[config.mk]
export PLATFORM = asap7
export DESIGN_NAME = dlatch_bank_ctrl_flat
export DESIGN_NICKNAME = d
export VERILOG_FILES = /design/src/rtl/dlatch_bank_ctrl_if.sv /design/src/rtl/dlatch_bank_ctrl.sv /design/src/flat_wrapper.sv
export SDC_FILE = /design/constraint.sdc
export NUM_CORES = 1
export LEC_CHECK = 0
export BUFFER_PORTS_ARGS = -buffer_cell BUFx2_ASAP7_75t_R
export CELL_PAD_IN_SITES_DETAIL_PLACEMENT = 1
export CELL_PAD_IN_SITES_GLOBAL_PLACEMENT = 1
export CORE_MARGIN = 1
export CORE_UTILIZATION = 35
export CORNER = WC
export DETAILED_ROUTE_END_ITERATION = 6
export GPL_ROUTABILITY_DRIVEN = 0
export PLACE_DENSITY = 0.66
export SETUP_SLACK_MARGIN = 2.0
export SLEW_MARGIN = 0
export SYNTH_ARGS = -nofsm -noshare
export SYNTH_HDL_FRONTEND = slang
export SYNTH_SLANG_ARGS = --single-unit
export TNS_END_PERCENT = 1
[constraint.sdc]
# times in ps, capacitances in fF
create_clock -name clk -period 830 [get_ports clk]
set_input_delay 83 -clock clk [delete_from_list [all_inputs] [get_ports clk]]
set_output_delay 83 -clock clk [all_outputs]
set_load 1 [all_outputs]
[src/rtl/dlatch_bank_ctrl_if.sv]
// Requester-side bus of the latch bank write sequencer.
// Level requests in; grant/busy/done/err status back out.
interface dlatch_bank_ctrl_if #(
  parameter int NREQ = 2,
  parameter int AW   = 2
);
  logic [NREQ-1:0]    req;
  logic [NREQ*AW-1:0] req_addr;
  logic [NREQ-1:0]    req_data;
  logic [NREQ-1:0]    grant;
  logic               busy;
  logic               done;
  logic               err;

  modport master (
    output req, req_addr, req_data,
    input  grant, busy, done, err
  );

  modport slave (
    input  req, req_addr, req_data,
    output grant, busy, done, err
  );
endinterface

[src/rtl/dlatch_bank_ctrl.sv]
// Round-robin write sequencer for a bank of NOR D-latches.
// Drives data, a timed gate pulse, then checks Q/notQ readback.
module dlatch_bank_ctrl #(
  parameter int NREQ   = 2,
  parameter int NLATCH = 4,
  parameter int AW     = 2,
  parameter int SETUP  = 1,
  parameter int PULSE  = 2,
  parameter int HOLD   = 1
) (
  input  logic              clk,
  input  logic              rst_n,
  dlatch_bank_ctrl_if.slave bus,
  output logic              latch_d,
  output logic [NLATCH-1:0] latch_g,
  input  logic [NLATCH-1:0] latch_q,
  input  logic [NLATCH-1:0] latch_qn
);
  localparam int WW = $clog2(NREQ);
  localparam int M1 = (SETUP > PULSE) ? SETUP : PULSE;
  localparam int MC = (M1 > HOLD) ? M1 : HOLD;
  localparam int CW = $clog2(MC + 1);

  typedef enum logic [2:0] {
    S_IDLE, S_SETUP, S_GATE, S_HOLD, S_CHECK
  } state_t;

  state_t            state, state_n;
  logic [CW-1:0]     cnt, cnt_n;
  logic [AW-1:0]     addr, addr_n;
  logic [WW-1:0]     last, last_n;
  logic [NREQ-1:0]   grant, grant_n;
  logic              busy, busy_n;
  logic              done, done_n;
  logic              err, err_n;
  logic              d_n;
  logic [NLATCH-1:0] g_n;

  logic [WW-1:0]     win;
  logic              win_vld;
  logic [NLATCH-1:0] dec;
  logic              q_s, qn_s, legal;

  // Scan from last winner + 1 downward so the nearest set bit wins.
  always_comb begin
    win_vld = 1'b0;
    win     = '0;
    for (int k = NREQ; k >= 1; k--) begin
      if (bus.req[(int'(last) + k) % NREQ]) begin
        win_vld = 1'b1;
        win     = WW'((int'(last) + k) % NREQ);
      end
    end
  end

  always_comb begin
    dec  = '0;
    q_s  = 1'b0;
    qn_s = 1'b0;
    for (int i = 0; i < NLATCH; i++) begin
      if (addr == AW'(i)) begin
        dec[i] = 1'b1;
        q_s    = latch_q[i];
        qn_s   = latch_qn[i];
      end
    end
    legal = |dec;
  end

  always_comb begin
    state_n = state;
    cnt_n   = cnt;
    addr_n  = addr;
    last_n  = last;
    grant_n = '0;
    busy_n  = busy;
    done_n  = 1'b0;
    err_n   = 1'b0;
    d_n     = latch_d;
    g_n     = '0;
    unique case (state)
      S_IDLE: begin
        busy_n = 1'b0;
        if (win_vld) begin
          grant_n[win] = 1'b1;
          busy_n       = 1'b1;
          addr_n       = bus.req_addr[int'(win)*AW +: AW];
          d_n          = bus.req_data[win];
          last_n       = win;
          cnt_n        = '0;
          state_n      = S_SETUP;
        end
      end
      S_SETUP: begin
        if (cnt == CW'(SETUP - 1)) begin
          cnt_n   = '0;
          state_n = S_GATE;
        end else cnt_n = cnt + 1'b1;
      end
      S_GATE: begin
        g_n = dec;
        if (cnt == CW'(PULSE - 1)) begin
          cnt_n   = '0;
          state_n = S_HOLD;
        end else cnt_n = cnt + 1'b1;
      end
      S_HOLD: begin
        if (cnt == CW'(HOLD - 1)) begin
          cnt_n   = '0;
          state_n = S_CHECK;
        end else cnt_n = cnt + 1'b1;
      end
      S_CHECK: begin
        done_n  = 1'b1;
        busy_n  = 1'b0;
        err_n   = !legal || (q_s != latch_d) ||
                  (qn_s != ~latch_d);
        state_n = S_IDLE;
      end
      default: state_n = S_IDLE;
    endcase
  end

  always_ff @(posedge clk or negedge rst_n) begin
    if (!rst_n) begin
      state   <= S_IDLE;
      cnt     <= '0;
      addr    <= '0;
      last    <= WW'(NREQ - 1);
      grant   <= '0;
      busy    <= 1'b0;
      done    <= 1'b0;
      err     <= 1'b0;
      latch_d <= 1'b0;
      latch_g <= '0;
    end else begin
      state   <= state_n;
      cnt     <= cnt_n;
      addr    <= addr_n;
      last    <= last_n;
      grant   <= grant_n;
      busy    <= busy_n;
      done    <= done_n;
      err     <= err_n;
      latch_d <= d_n;
      latch_g <= g_n;
    end
  end

  assign bus.grant = grant;
  assign bus.busy  = busy;
  assign bus.done  = done;
  assign bus.err   = err;
endmodule

[src/flat_wrapper.sv]
// flat-port wrapper written by rule: the top's interface ports become plain ports
module dlatch_bank_ctrl_flat 
#(
  parameter int NREQ   = 2,
  parameter int NLATCH = 4,
  parameter int AW     = 2,
  parameter int SETUP  = 1,
  parameter int PULSE  = 2,
  parameter int HOLD   = 1
)
  (clk, rst_n, latch_d, latch_g, latch_q, latch_qn, bus_req, bus_req_addr, bus_req_data, bus_grant, bus_busy, bus_done, bus_err);
  dlatch_bank_ctrl_if #(.NREQ(NREQ), .AW(AW)) bus_i ();
  input  logic clk;
  input  logic rst_n;
  output logic latch_d;
  output logic [NLATCH-1:0] latch_g;
  input  logic [NLATCH-1:0] latch_q;
  input  logic [NLATCH-1:0] latch_qn;
  input wire logic [$bits(bus_i.req)-1:0] bus_req;
  input wire logic [$bits(bus_i.req_addr)-1:0] bus_req_addr;
  input wire logic [$bits(bus_i.req_data)-1:0] bus_req_data;
  output wire logic [$bits(bus_i.grant)-1:0] bus_grant;
  output wire logic [$bits(bus_i.busy)-1:0] bus_busy;
  output wire logic [$bits(bus_i.done)-1:0] bus_done;
  output wire logic [$bits(bus_i.err)-1:0] bus_err;
  assign bus_i.req = bus_req;
  assign bus_i.req_addr = bus_req_addr;
  assign bus_i.req_data = bus_req_data;
  assign bus_grant = bus_i.grant;
  assign bus_busy = bus_i.busy;
  assign bus_done = bus_i.done;
  assign bus_err = bus_i.err;
  dlatch_bank_ctrl #(.NREQ(NREQ), .NLATCH(NLATCH), .AW(AW), .SETUP(SETUP), .PULSE(PULSE), .HOLD(HOLD)) u_core (.clk(clk), .rst_n(rst_n), .bus(bus_i), .latch_d(latch_d), .latch_g(latch_g), .latch_q(latch_q), .latch_qn(latch_qn));
endmodule
[asap7_excerpts/config.mk]
# From asap7/config.mk (excerpt)
# The design's config.mk overrides what is set with ?=.
export DONT_USE_CELLS          = *x1p*_ASAP7* *xp*_ASAP7*
export DONT_USE_CELLS          += SDF* ICG*
export IO_PLACER_H             ?= M4
export IO_PLACER_V             ?= M5
export MIN_ROUTING_LAYER       ?= M2
export MIN_CLK_ROUTING_LAYER   ?= M4
export MAX_ROUTING_LAYER       ?= M7
[asap7_excerpts/tech.lef]
# From asap7/lef/asap7_tech_1x_201209.lef (excerpt)
LAYER M1
  TYPE ROUTING ;
  DIRECTION VERTICAL ;
  PITCH 0.036 ;
  WIDTH 0.018 ;
END M1
LAYER M2
  TYPE ROUTING ;
  DIRECTION HORIZONTAL ;
  WIDTH 0.018 ;
  PITCH 0.045 0.036 ;
END M2
LAYER M3
  TYPE ROUTING ;
  DIRECTION VERTICAL ;
  PITCH 0.036 ;
  WIDTH 0.018 ;
END M3
LAYER M4
  TYPE ROUTING ;
  DIRECTION HORIZONTAL ;
  PITCH 0.048 ;
  WIDTH 0.024 ;
END M4
LAYER M5
  TYPE ROUTING ;
  DIRECTION VERTICAL ;
  PITCH 0.048 ;
  WIDTH 0.024 ;
END M5
LAYER M6
  TYPE ROUTING ;
  DIRECTION HORIZONTAL ;
  PITCH 0.064 ;
  WIDTH 0.032 ;
END M6
LAYER M7
  TYPE ROUTING ;
  DIRECTION VERTICAL ;
  PITCH 0.064 ;
  WIDTH 0.032 ;
  TYPE ROUTING ;
  DIRECTION VERTICAL ;
END M7
# From asap7/lef/asap7sc7p5t_28_R_1x_220121a.lef (excerpt)
SITE asap7sc7p5t
  CLASS CORE ;
  SIZE 0.054 BY 0.270 ;
END asap7sc7p5t
[asap7_excerpts/setRC.tcl]
# From asap7/setRC.tcl (excerpt)
# kohm/um and fF/um, for estimates until the routed wires are extracted.
set_layer_rc -layer M2 -resistance 4.62311E-02 -capacitance 1.84542E-01
set_layer_rc -layer M3 -resistance 3.63251E-02 -capacitance 1.53955E-01
set_layer_rc -layer M4 -resistance 2.03083E-02 -capacitance 1.89434E-01
set_layer_rc -layer M5 -resistance 1.93005E-02 -capacitance 1.71593E-01
set_layer_rc -layer M6 -resistance 1.18619E-02 -capacitance 1.76146E-01
set_layer_rc -layer M7 -resistance 1.25311E-02 -capacitance 1.47030E-01
set_wire_rc -signal -resistance 3.23151E-02 -capacitance 1.73323E-01
set_wire_rc -clock -resistance 5.13971E-02 -capacitance 1.44549E-01
[asap7_excerpts/cells.lib]
/* Parts of the Liberty data used for synthesis and timing (excerpt, values as in the source). It
   holds, for a selection of cell families, the type with the most instances after synthesis of the
   first run. It also covers part of the worst setup path after layout of the first run. Some of
   that path's arcs have their delay table, in full. Of an arc's conditions, only those that set its
   delay on the path are kept. Units and nominal conditions, the same in each file, are given once.
   Everything else is left out. */
/* asap7/lib/NLDM/asap7sc7p5t_AO_RVT_SS_nldm_211120.lib.gz */
library (asap7sc7p5t_AO_RVT_SS_nldm_211120) {
  delay_model : table_lookup;
  capacitive_load_unit (1,ff);
  leakage_power_unit : "1pW";
  time_unit : "1ps";
  voltage_unit : "1V";
  nom_temperature : 100;
  nom_voltage : 0.63;
  operating_conditions (PVT_0P63V_100C) {
    process : 1;
    temperature : 100;
    voltage : 0.63;
  }
  lu_table_template (delay_template_7x7_x1) {
    variable_1 : input_net_transition;
    variable_2 : total_output_net_capacitance;
  }
  cell (AO211x2_ASAP7_75t_R) {
    area : 0.23328;
    pin (Y) {
      direction : output;
      function : "(A1 * A2) + (B) + (C)";
      max_capacitance : 92.16;
      timing () {
        related_pin : "A2";
        timing_sense : positive_unate;
        timing_type : combinational;
        cell_fall (delay_template_7x7_x1) {
          index_1 ("5, 10, 20, 40, 80, 160, 320");
          index_2 ("1.44, 2.88, 5.76, 11.52, 23.04, 46.08, 92.16");
          values ( \
            "36.123, 41.4152, 50.0794, 65.1881, 93.6047, 149.576, 261.168", \
            "37.5128, 42.806, 51.4702, 66.5741, 94.9998, 150.97, 262.563", \
            "39.7331, 45.0265, 53.6756, 68.8023, 97.2268, 153.193, 264.791", \
            "43.445, 48.8064, 57.4638, 72.5882, 101.01, 156.979, 268.571", \
            "48.8642, 54.361, 63.2076, 78.5059, 106.988, 162.958, 274.549", \
            "55.5983, 61.422, 70.7413, 86.394, 115.184, 171.226, 282.803", \
            "63.2199, 69.6723, 79.6327, 95.9427, 125.013, 181.213, 292.937" \
          );
        }
      }
    }
    pin (A1) {
      direction : input;
      capacitance : 0.843544;
    }
    pin (A2) {
      direction : input;
      capacitance : 0.793978;
    }
    pin (B) {
      direction : input;
      capacitance : 0.768002;
    }
    pin (C) {
      direction : input;
      capacitance : 0.807729;
    }
  }
}
/* asap7/lib/NLDM/asap7sc7p5t_INVBUF_RVT_SS_nldm_220122.lib.gz */
library (asap7sc7p5t_INVBUF_RVT_SS_nldm_211120) {
  cell (INVx1_ASAP7_75t_R) {
    area : 0.04374;
    leakage_power () {
      value : 707.158;
    }
    pin (Y) {
      direction : output;
      function : "!A";
      max_capacitance : 46.08;
    }
    pin (A) {
      direction : input;
      capacitance : 0.578766;
    }
  }
}
/* asap7/lib/NLDM/asap7sc7p5t_OA_RVT_SS_nldm_211120.lib.gz */
library (asap7sc7p5t_OA_RVT_SS_nldm_211120) {
  lu_table_template (delay_template_7x7_x1) {
    variable_1 : input_net_transition;
    variable_2 : total_output_net_capacitance;
  }
  cell (OA211x2_ASAP7_75t_R) {
    area : 0.11664;
    pin (Y) {
      direction : output;
      function : "(A1 * B * C) + (A2 * B * C)";
      max_capacitance : 92.16;
      timing () {
        related_pin : "C";
        timing_sense : positive_unate;
        timing_type : combinational;
        when : "(A1 * A2 * B)";
        cell_fall (delay_template_7x7_x1) {
          index_1 ("5, 10, 20, 40, 80, 160, 320");
          index_2 ("1.44, 2.88, 5.76, 11.52, 23.04, 46.08, 92.16");
          values ( \
            "55.3076, 61.622, 71.4805, 87.7391, 116.997, 173.55, 285.534", \
            "56.8892, 63.1709, 73.0247, 89.2667, 118.586, 175.052, 287.016", \
            "60.2558, 66.5479, 76.3532, 92.6877, 122.004, 178.452, 290.452", \
            "67.6786, 73.9354, 83.786, 100.105, 129.462, 185.945, 297.911", \
            "82.7357, 88.9136, 98.7675, 115.105, 144.441, 200.895, 312.886", \
            "109.168, 115.834, 126.065, 142.508, 171.878, 228.248, 340.224", \
            "146.833, 154.321, 165.662, 183.218, 213.314, 269.73, 381.673" \
          );
        }
      }
    }
    pin (A1) {
      direction : input;
      capacitance : 0.452518;
    }
    pin (A2) {
      direction : input;
      capacitance : 0.481403;
    }
    pin (B) {
      direction : input;
      capacitance : 0.364942;
    }
    pin (C) {
      direction : input;
      capacitance : 0.375156;
    }
  }
}
/* asap7/lib/NLDM/asap7sc7p5t_SEQ_RVT_SS_nldm_220123.lib */
library (asap7sc7p5t_SEQ_RVT_SS_nldm_220123) {
  cell (DFFASRHQNx1_ASAP7_75t_R) {
    area : 0.37908;
    leakage_power () {
      value : 4004.39;
    }
    pin (QN) {
      direction : output;
      function : "IQN";
      max_capacitance : 46.08;
    }
    pin (CLK) {
      direction : input;
      capacitance : 0.433982;
    }
    pin (D) {
      direction : input;
      capacitance : 0.527811;
    }
    pin (RESETN) {
      direction : input;
      capacitance : 0.704025;
    }
    pin (SETN) {
      direction : input;
      capacitance : 1.02641;
    }
    ff (IQN,IQNN) {
      clear : "!SETN";
      clocked_on : "CLK";
      next_state : "!D";
      preset : "!RESETN";
    }
  }
}
/* asap7/lib/NLDM/asap7sc7p5t_SIMPLE_RVT_SS_nldm_211120.lib.gz */
library (asap7sc7p5t_SIMPLE_RVT_SS_nldm_211120) {
  cell (AND3x1_ASAP7_75t_R) {
    area : 0.08748;
    leakage_power () {
      value : 1507.8;
    }
    pin (Y) {
      direction : output;
      function : "(A * B * C)";
      max_capacitance : 46.08;
    }
    pin (A) {
      direction : input;
      capacitance : 0.548668;
    }
    pin (B) {
      direction : input;
      capacitance : 0.511133;
    }
    pin (C) {
      direction : input;
      capacitance : 0.510343;
    }
  }
}
* Yosys cells after proc, flatten, opt, wreduce, memory -nomap -nowiden *
Cells that the tools add are included.

word-level totals
  register bits = 18
  logic and storage cells = 91
  output and inout port bits = 10

operators by class
  bitwise gates (word level) = 3
  reductions and logical operators = 14
  $lt $le $gt $ge = 4
  add/sub/neg operators = 3
  eq/ne operators = 14
  shifts and indexed selects = 1
  muxes and demuxes = 42

operator list
  operator                                                     number
  2-to-1 mux 1 bit                                             28
  2-to-1 mux 3 bit                                             4
  case mux 3 bit (4 select lines)                              1
  2-to-1 mux 2 bit                                             5
  != test 2 x 1 -> 1 bit (second input constant)               4
  equality test 3 x 2 -> 1 bit (second input constant)         2
  less-than comparator 2 x 3 -> 1 bit (second input constant)  2
  case mux 2 bit (3 select lines)                              1
  equality test 2 x 1 -> 1 bit (second input constant)         2
  equality test 2 bit (second input constant)                  2
  zero test 2 bit                                              2
  2-to-1 mux 4 bit                                             1
  AND reduction 2 bit                                          2
  AND reduction 4 bit                                          1
  OR reduction 4 bit                                           1
  variable part select 4 x 3 -> 2 bit                          1
  equality test 3 x 1 -> 1 bit (second input constant)         1
  equality test 3 bit (second input constant)                  1
  zero test 3 bit                                              1
  nonzero test 3 bit                                           1
  adder 1 bit (second input constant)                          2
  adder 2 x 1 -> 2 bit (second input constant)                 1
  AND 1 bit (first input constant)                             2
  logical OR 1 bit                                             2
  other kinds (10)                                             11

* Longest topological paths before layout *
Gate-level depths: netlist of the first run.

  depth after elaboration = 13
  gate-level depth with buffers = 5
  depth with buffers taken out = 4

* Worst setup path before layout of the first run *
No wires, ideal clock.

  path type = register to register
  start = register u_core.addr[0]
  end = register u_core.err, in the netlist u_core.bus.err
  path slack = 518.6 ps
  clock period less this slack = 311.4 ps
  data arrival time = 273.0 ps
  setup time = 38.4 ps
  stages on the path, launching flop included = 5
  path through = DFFASRHQNx1 INVx1 OA211x2 OA211x2 OAI22x1

between the ends
  word-level cells in the longest chain between the ends = 9
  elaborated cells between the ends (all ways) = 23
  those cells by class = eq/ne (5); mux (13); reduce/logical (5)

ends and longest elaborated chain
  what                           line                     RTL
  start, declared                dlatch_bank_ctrl.sv:30   logic [AW-1:0] addr, addr_n;
  start signal, assigned         dlatch_bank_ctrl.sv:139  addr <= addr_n;
  zero test 2 bit                dlatch_bank_ctrl.sv:61   if (addr == AW'(i)) begin
  2-to-1 mux 1 bit (4 in a row)  dlatch_bank_ctrl.sv:61
  != test 1 bit                  dlatch_bank_ctrl.sv:116  err_n = !legal || (q_s != latch_d) ||
  logical OR 1 bit               dlatch_bank_ctrl.sv:116
  logical OR 1 bit (*)           dlatch_bank_ctrl.sv:116
  2-to-1 mux 1 bit (*)           dlatch_bank_ctrl.sv:81   unique case (state)
  net u_core.err_n               dlatch_bank_ctrl.sv:35   logic err, err_n;
  end signal, assigned           dlatch_bank_ctrl.sv:144  err <= err_n;
  end, declared                  dlatch_bank_ctrl.sv:35

Mark *: on every way through the listed nets, which the timed path passes. The rest lies on a longest branch.
A chain may end at the register's enable or synchronous reset.

* Worst setup path in the final report of the first run *
  start = register u_core.addr[1]
  end = register u_core.err, in the netlist u_core.bus.err

The elaborated chain is that of the path after synthesis.

* Use of the excerpt's cells after synthesis of the first run *
cells by type
  library cell                   number  total area (um2)
  INVx1                          20      0.875
  DFFASRHQNx1                    18      6.823
  AND3x1                         8       0.700
  OA211x2                        5       0.583
  AO211x2                        2       0.467
  types not in the excerpt (20)  42      4.476
  all cells                      95      13.924

* Worst setup path after layout of the first run, arc by arc *
With extracted wires. A load is pins plus wire; the timer also models wire resistance, so a delay can differ from the table's value at that load.

start of the path
  path type = register to register
  clock arrival at the launching flip-flop = 65.8 ps

arcs
  library cell  timing arc  edges         wire delay to the input (ps)  input slew (ps)  output load (fF)  arc delay (ps)  arrival at the output (ps)
  DFFASRHQNx1   CLK -> QN   rise -> rise  0.0                           48.2             6.28              137.3           203.1
  INVx1         A -> Y      rise -> fall  0.6                           110.5            3.92              57.2            260.8
  AO211x2       A2 -> Y     fall -> fall  0.5                           66.7             1.43              47.0            308.3
  OA211x2       C -> Y      fall -> fall  0.1                           17.5             1.22              58.4            366.9
  OAI22x1       B2 -> Y     fall -> rise  0.1                           22.8             0.67              22.5            389.4

end of the path
  data arrival time = 389.5 ps
  required time = 872.5 ps
  path slack = 483.0 ps

==> results.yml, run 1 <==
status:
  status: "finished clean"
placement:
  dp_cells: 182
  place_hpwl_um: 213
  io_buffers: 27
global_route:
  grt_pass1_wl_um: 420
  grtUsageTotal_pct: 4.83
  grt_pass1_vias: 1011
  grt_start_max_net_pins: 19
  grt_overflow: 0
worst_setup_path:
  crit_path_start_kind: "register"
  r2r_setup_slack_ps: 483
  cp_top_family: "flip-flops"
  critPathRequiredTime_ps: 872
  reg2reg_depth: 4
  path_class: "reg2reg"
  r2r_end: "u_core.bus.err"
  arrival_ps: 389
  reg2reg_from: "u_core.addr[1]"
  critPathLaunch: "u_core.addr[1]"
  path_max_fanout: 9
  slowest_delay_ps: 137
  critPathSlowestCell: "DFFASRHQNx1"
  cp_num_buf_inv: 1
  critPathCaptureType: "register"
  crit_chain: "INVx1 > AO211x2 > OA211x2 > OAI22x1"
synth:
  syn-instance-count: 95
  async_flop_share_pct: 100
  synthMostInstantiatedCell: "INVx1"
  synthXorXnorAreaFrac_pct: 1.15
  netlist_area_um2: 13.9
  ys_seq_area_share_pct: 49.0
  synth_comb_area_leader: "compound AO/OA/AOI/OAI gates"
  synth_area_per_cell_um2: 0.147
  synth_top_area_share_pct: 49.0
  yosysTopAreaCell: "DFFASRHQNx1"
  ys.flop_type: "DFFASRHQNx1"
  synth_area_leaders: "DFFASRHQNx1, INVx1, AND3x1, AND2x2, OA211x2"
  ys_seq_elements: 18
  synth-compound-area-share_pct: 22.4
  ys_types: 25
  synth-simple-area-share_pct: 18.6
  yosys-top-cells-count: "INVx1, DFFASRHQNx1, AND3x1, AND2x2, AO21x1"
  yosys_warnings: 1
  synth_fa_ha_area_share_pct: 0
pwr:
  pwr-share-clk_pct: 12.5
  power_frac_comb_pct: 48.9
  netSwitchingFraction_pct: 37.1
  power.switching_uw: 36.0
  power_leakage_nw: 159
  powerDensity_mw_per_mm2: 5370
  max-vdd-ir-drop_mv: 0.998
  p_int_uw: 60.8
  power_frac_seq_pct: 38.6
job:
  drv_cap: 0
sta:
  worstMarginPinSlew_ps: 123
  fin_tns_setup_ps: 0
  slew-limit-headroom_pct: 61.5
  setup_violations: 0
  rsz0062_at_grt: "false"
  finalCritPeriodShare_pct: 41.8
  post-route-min-period_ps: 347
  skew_ps: 4.41
  hold_viol_final: 0
  slew_viol_final: 0
  fmax_ghz: 2.88
  hold_slack_ps: 22.7
clocking:
  h-tree-depth: 1
  cts_post_setup_buffers_inserted: 0
  ctsHoldBuffers: 0
  clk_latency_ps: 65
  clock-root-buffer: "BUFx2"
  cts-resized-gates: 0
  clock_path_buffers: 2
  numCtsBuffers: 3
  clock-sinks: 18
  clk_pin_slew_worst_paths_ps: 48
  cts_tree: "done"
routing:
  wl_m4_um: 17
  wl_m2_um: 95
  dr_wl_m3_um: 125
  routed_wl_um: 255
  drtAntennaViolNets: 0
  drt_pre_antenna_iters: 2
  drt_iter0_drc: 5
  drt-vias-per-instance: 5.12
  wire_per_inst_um: 1.37
  drc: 0
  vias: 953
floorplan:
  start_util_pct: 35.8
  placementRows: 23
  num_io_pins: 28
  die-area_um2: 69.0
  chipHeight_um: 8.31
  coreArea_um2: 38.9
  chipWidth_um: 8.31
final_layout:
  diodes: 0
  drive_gt1_share_pct: 40.0
  fillers: 273
  nNetsFinal: 159
  area_delta_synth_final_pct: 29.7
  fin_cells: 186
min_path:
  hold_path_class: "in2async"
## placed cells by master (no fill, tap or decap)
cell type	Yosys	final
BUFx2	1	30
INVx1	20	20
DFFASRHQNx1	18	18
TIEHIx1	1	18
AND3x1	8	8
AND2x2	7	7
AO21x1	6	6
OA211x2	5	5
OA21x2	4	4
NAND2x1	4	4
OR3x1	3	3
OAI21x1	3	3
AO211x2	2	2
AO222x2	2	2
AND3x2	1	1
OR2x6	1	1
NAND2x2	1	1
NOR2x2	1	1
AOI211x1	1	1
OAI22x1	1	1
AND4x1	1	1
XNOR2x2	1	1
AOI21x1	1	1
BUFx8	0	1
## worst max path at each step
| stage | cells after the start | slack [ps] | end |
|---|---|---|---|
| 2_1_floorplan | 4 | 519 | u_core.bus.err |
| 3_3_place_gp | 4 | 493 | u_core.bus.err |
| 3_5_place_dp | 4 | 482 | u_core.bus.err |
| 4_1_cts | 4 | 481 | u_core.bus.err |
| 5_1_grt | 4 | 473 | u_core.bus.err |
| 6_report | 4 | 483 | u_core.bus.err |
## power by group through the flow
stage	Clock (mW)	Sequential, mW	Combinational [mW]
after detailed placement	0	0.0382	0.0477
after global placement	0	0.0379	0.0473
after floorplan	0	0.0349	0.0438
final	0.0121	0.0374	0.0474
after CTS	0.0124	0.0375	0.0479
after global routing	0.0128	0.0381	0.0502
## area by class of cell
cell class | count | area, µm² | area share (%)
flip-flops and latches | 18 | 6.82 | 37.8
well taps | 46 | 1.34 | 7.43
tie cells | 18 | 0.787 | 4.36
repair buffers | 27 | 1.97 | 10.9
clock buffers | 4 | 0.394 | 2.18
inverters | 20 | 0.875 | 4.84
multi-input cells | 53 | 5.88 | 32.5
## kinds of logic after synthesis
kind of cell              after synthesis
AOI/OAI and AO/OA                      25
xor gates and xnor gates                1
buffers and inverters                  23
DFF                                    18
other                                   1
and+or+nand+nor                        27
## flip-flops by register name (all words and copies together), names as in the netlist
register and count:
u_core.addr 2, u_core.bus.busy 1, u_core.bus.done 1, u_core.bus.err 1, u_core.bus.grant 2, u_core.cnt 2
u_core.last 1, u_core.latch_d 1, u_core.latch_g 4, u_core.state 3
## per-layer routing
layer  track usage, %  vias to the layer above  part of all wire (%)
M1                  -                      386                     -
M2               9.32                      517                    37
M3               9.86                       35                    49
M4               1.95                       15                   6.7
M5               2.63                        0                   6.7
M6                  0                        0                     0
M7                  0                        -                     0
## stage by stage
step	worst slack (ps)	util, %	power [mW]	area (µm²)
2_1_floorplan	519	-	0.0786	14.7
3_3_place_gp	493	45.4	0.0851	17.7
3_5_place_dp	482	45.4	0.0858	17.7
4_1_cts	481	46.4	0.0978	18.1
5_1_grt	473	46.4	0.101	18.1
6_report	483	46.4	0.0969	18.1
Note: power is estimated with default switching activity, not from simulation.
==> inputs of run 2 (changes only) <==
--- a/config.mk
+++ b/config.mk
@@ -13,7 +13,7 @@
 export CORNER = WC
 export DETAILED_ROUTE_END_ITERATION = 6
 export GPL_ROUTABILITY_DRIVEN = 0
-export PLACE_DENSITY = 0.66
+export PLACE_DENSITY = 0.69
 export SETUP_SLACK_MARGIN = 2.0
 export SLEW_MARGIN = 0
 export SYNTH_ARGS = -nofsm -noshare
==> constraint.sdc (replaced) <==
# times in ps, capacitances in fF
create_clock -name clk -period 290 [get_ports clk]
set_input_delay 29 -clock clk [delete_from_list [all_inputs] [get_ports clk]]
set_output_delay 29 -clock clk [all_outputs]
set_load 1 [all_outputs]
==> results.yml, run 2 (synthesis results as in run 1) <==
clocking:
  clk_pin_slew_worst_paths_ps: 51
  clk_latency_ps: 67
  clock-root-buffer: "BUFx2"
  cts_tree: "done"
  numCtsBuffers: 3
  h-tree-depth: 1
  clock_path_buffers: 2
  clock-sinks: 18
routing:
  drc: 0
  vias: 1099
  drt_pre_antenna_iters: 2
  routed_wl_um: 290
  drtAntennaViolNets: 0
  drt_iter0_drc: 32
  wire_per_inst_um: 1.35
  drt-vias-per-instance: 5.11
sta:
  hold_viol_final: 0
  rsz0062_at_grt: "true"
  fmax_ghz: 3.24
  layout_setup_ws_ps: -18.9
  worstMarginPinSlew_ps: 113
  skew_ps: 7.17
  post-route-min-period_ps: 309
  setup_violations: 8
  slew_viol_final: 0
  fin_tns_setup_ps: -62.1
  finalCritPeriodShare_pct: 107
  slew-limit-headroom_pct: 64.5
pwr:
  netSwitchingFraction_pct: 36.0
  max-vdd-ir-drop_mv: 3.84
  power_frac_seq_pct: 29.9
  power_leakage_nw: 197
  powerDensity_mw_per_mm2: 15700
  power_frac_comb_pct: 59.1
  power.switching_uw: 116
  p_int_uw: 206
  pwr-share-clk_pct: 11.0
placement:
  io_buffers: 27
  place_hpwl_um: 238
  placed_cell_area_um2: 19.0
global_route:
  grt_pass1_vias: 1183
  grt_overflow: 0
  grt_pass1_wl_um: 486
  grtUsageTotal_pct: 5.48
  grt_start_max_net_pins: 18
status:
  status: "finished with violations"
  violations: "setup timing"
final_layout:
  diodes: 0
  final_common_cell: "BUFx2"
  layout_common_cells: "BUFx2, INVx1, DFFASRHQNx1, TIEHIx1, AND3x1"
  drive_gt1_share_pct: 52.1
  nNetsFinal: 188
  layout_top_registers: "u_core.latch_g: 4 flops, u_core.state: 3 flops"
  area_delta_synth_final_pct: 47.6
  largest_reg_flops: 4
  top_register: "u_core.latch_g"
  fin_area_um2: 20.6
  fillers: 287
worst_setup_path:
  critPathRequiredTime_ps: 332
  critPathCaptureType: "register"
  arrival_ps: 351
  path_max_fanout: 8
  path_class: "reg2reg"
  crit_path_start_kind: "register"
min_path:
  hold_path_class: "in2reg"
job:
  drv_cap: 0
floorplan:
  chipHeight_um: 8.31
  placementRows: 23
  start_util_pct: 35.8
  coreArea_um2: 38.9
  chipWidth_um: 8.31
  die-area_um2: 69.0
  num_io_pins: 28
[run 2: cell count changes in the layout (fill, tap and decap cells not counted), sizes merged]
cell,delta
BUF,+29
[run 2: worst paths after layout]
kind	from	endpoint	slack, ps	depth (start not counted)
max	u_core.addr[1]	u_core.bus.err	-19	5
min	bus_req[0]	u_core.last	20	4
max reg2reg	u_core.addr[1]	u_core.bus.err	-19	5
min reg2reg	u_core.bus.busy	u_core.bus.busy	83	1
max in group asynchronous	rst_n	u_core.latch_g[1]	190	5
min in group asynchronous	rst_n	u_core.last	23	5
[run 2: power by group through the flow]
stage | logic, mW | clock network, mW | registers (mW)
floorplan | 0.126 | 0 | 0.100
global placement | 0.172 | 0 | 0.0993
detailed placement | 0.175 | 0 | 0.100
CTS | 0.180 | 0.0353 | 0.0987
global route | 0.200 | 0.0379 | 0.0980
finish | 0.191 | 0.0354 | 0.0962
[run 2: area by class of cell]
cell class / instances / area, µm² / area share [%]
Multi-Input combinational cell: 53 / 6.09 / 29.6
Tie cell: 18 / 0.787 / 3.83
Timing Repair Buffer: 56 / 4.21 / 20.5
Sequential cell: 18 / 6.82 / 33.2
Tap cell: 46 / 1.34 / 6.52
Inverter: 20 / 0.904 / 4.40
Clock buffer: 4 / 0.394 / 1.91
[run 2: through the flow]
step / util (%) / hold WS [ps] / setup WS [ps] / total power, mW / instances
finish: 52.8 / 19.5 / -18.9 / 0.322 / 215
global route: 52.8 / 15.9 / -23.3 / 0.336 / 215
CTS: 51.9 / 19.7 / -19.8 / 0.314 / 213
detailed placement: 48.8 / 53.2 / -20.1 / 0.276 / 198
global placement: 48.8 / 53.5 / -15.1 / 0.271 / 198
floorplan: - / -13.8 / -13.2 / 0.226 / 112
[run 2: routing by layer]
| metal | wire length (µm) | share of wire [%] | GRT usage [%] | vias to the layer above |
|---|---|---|---|---|
| M2 | 96 | 33 | 9.77 | 591 |
| M5 | 12 | 4.1 | 1.86 | 0 |
| M4 | 28 | 9.7 | 2.74 | 14 |
| M1 | - | - | - | 444 |
| M6 | 0 | 0 | 0 | 0 |
| M7 | 0 | 0 | 0 | - |
| M3 | 153 | 53 | 12.3 | 50 |
[run 2: worst max-delay path, cell delays in order (launching register included)]
cell	delay [ps]
DFFASRHQNx1	101
BUFx6f	39
AND2x4	28
AO211x2	37
OA211x2	58
OAI22x1	21
[run 2: repair_timing]
item                                    4_1_cts  5_1_grt
endpoints found under the setup margin        8       14
pin swaps                                     3        4
setup buffers                                 1        2
hold endpoints to repair                     21        0
gates resized for setup                       1        4
hold buffers                                 10        0
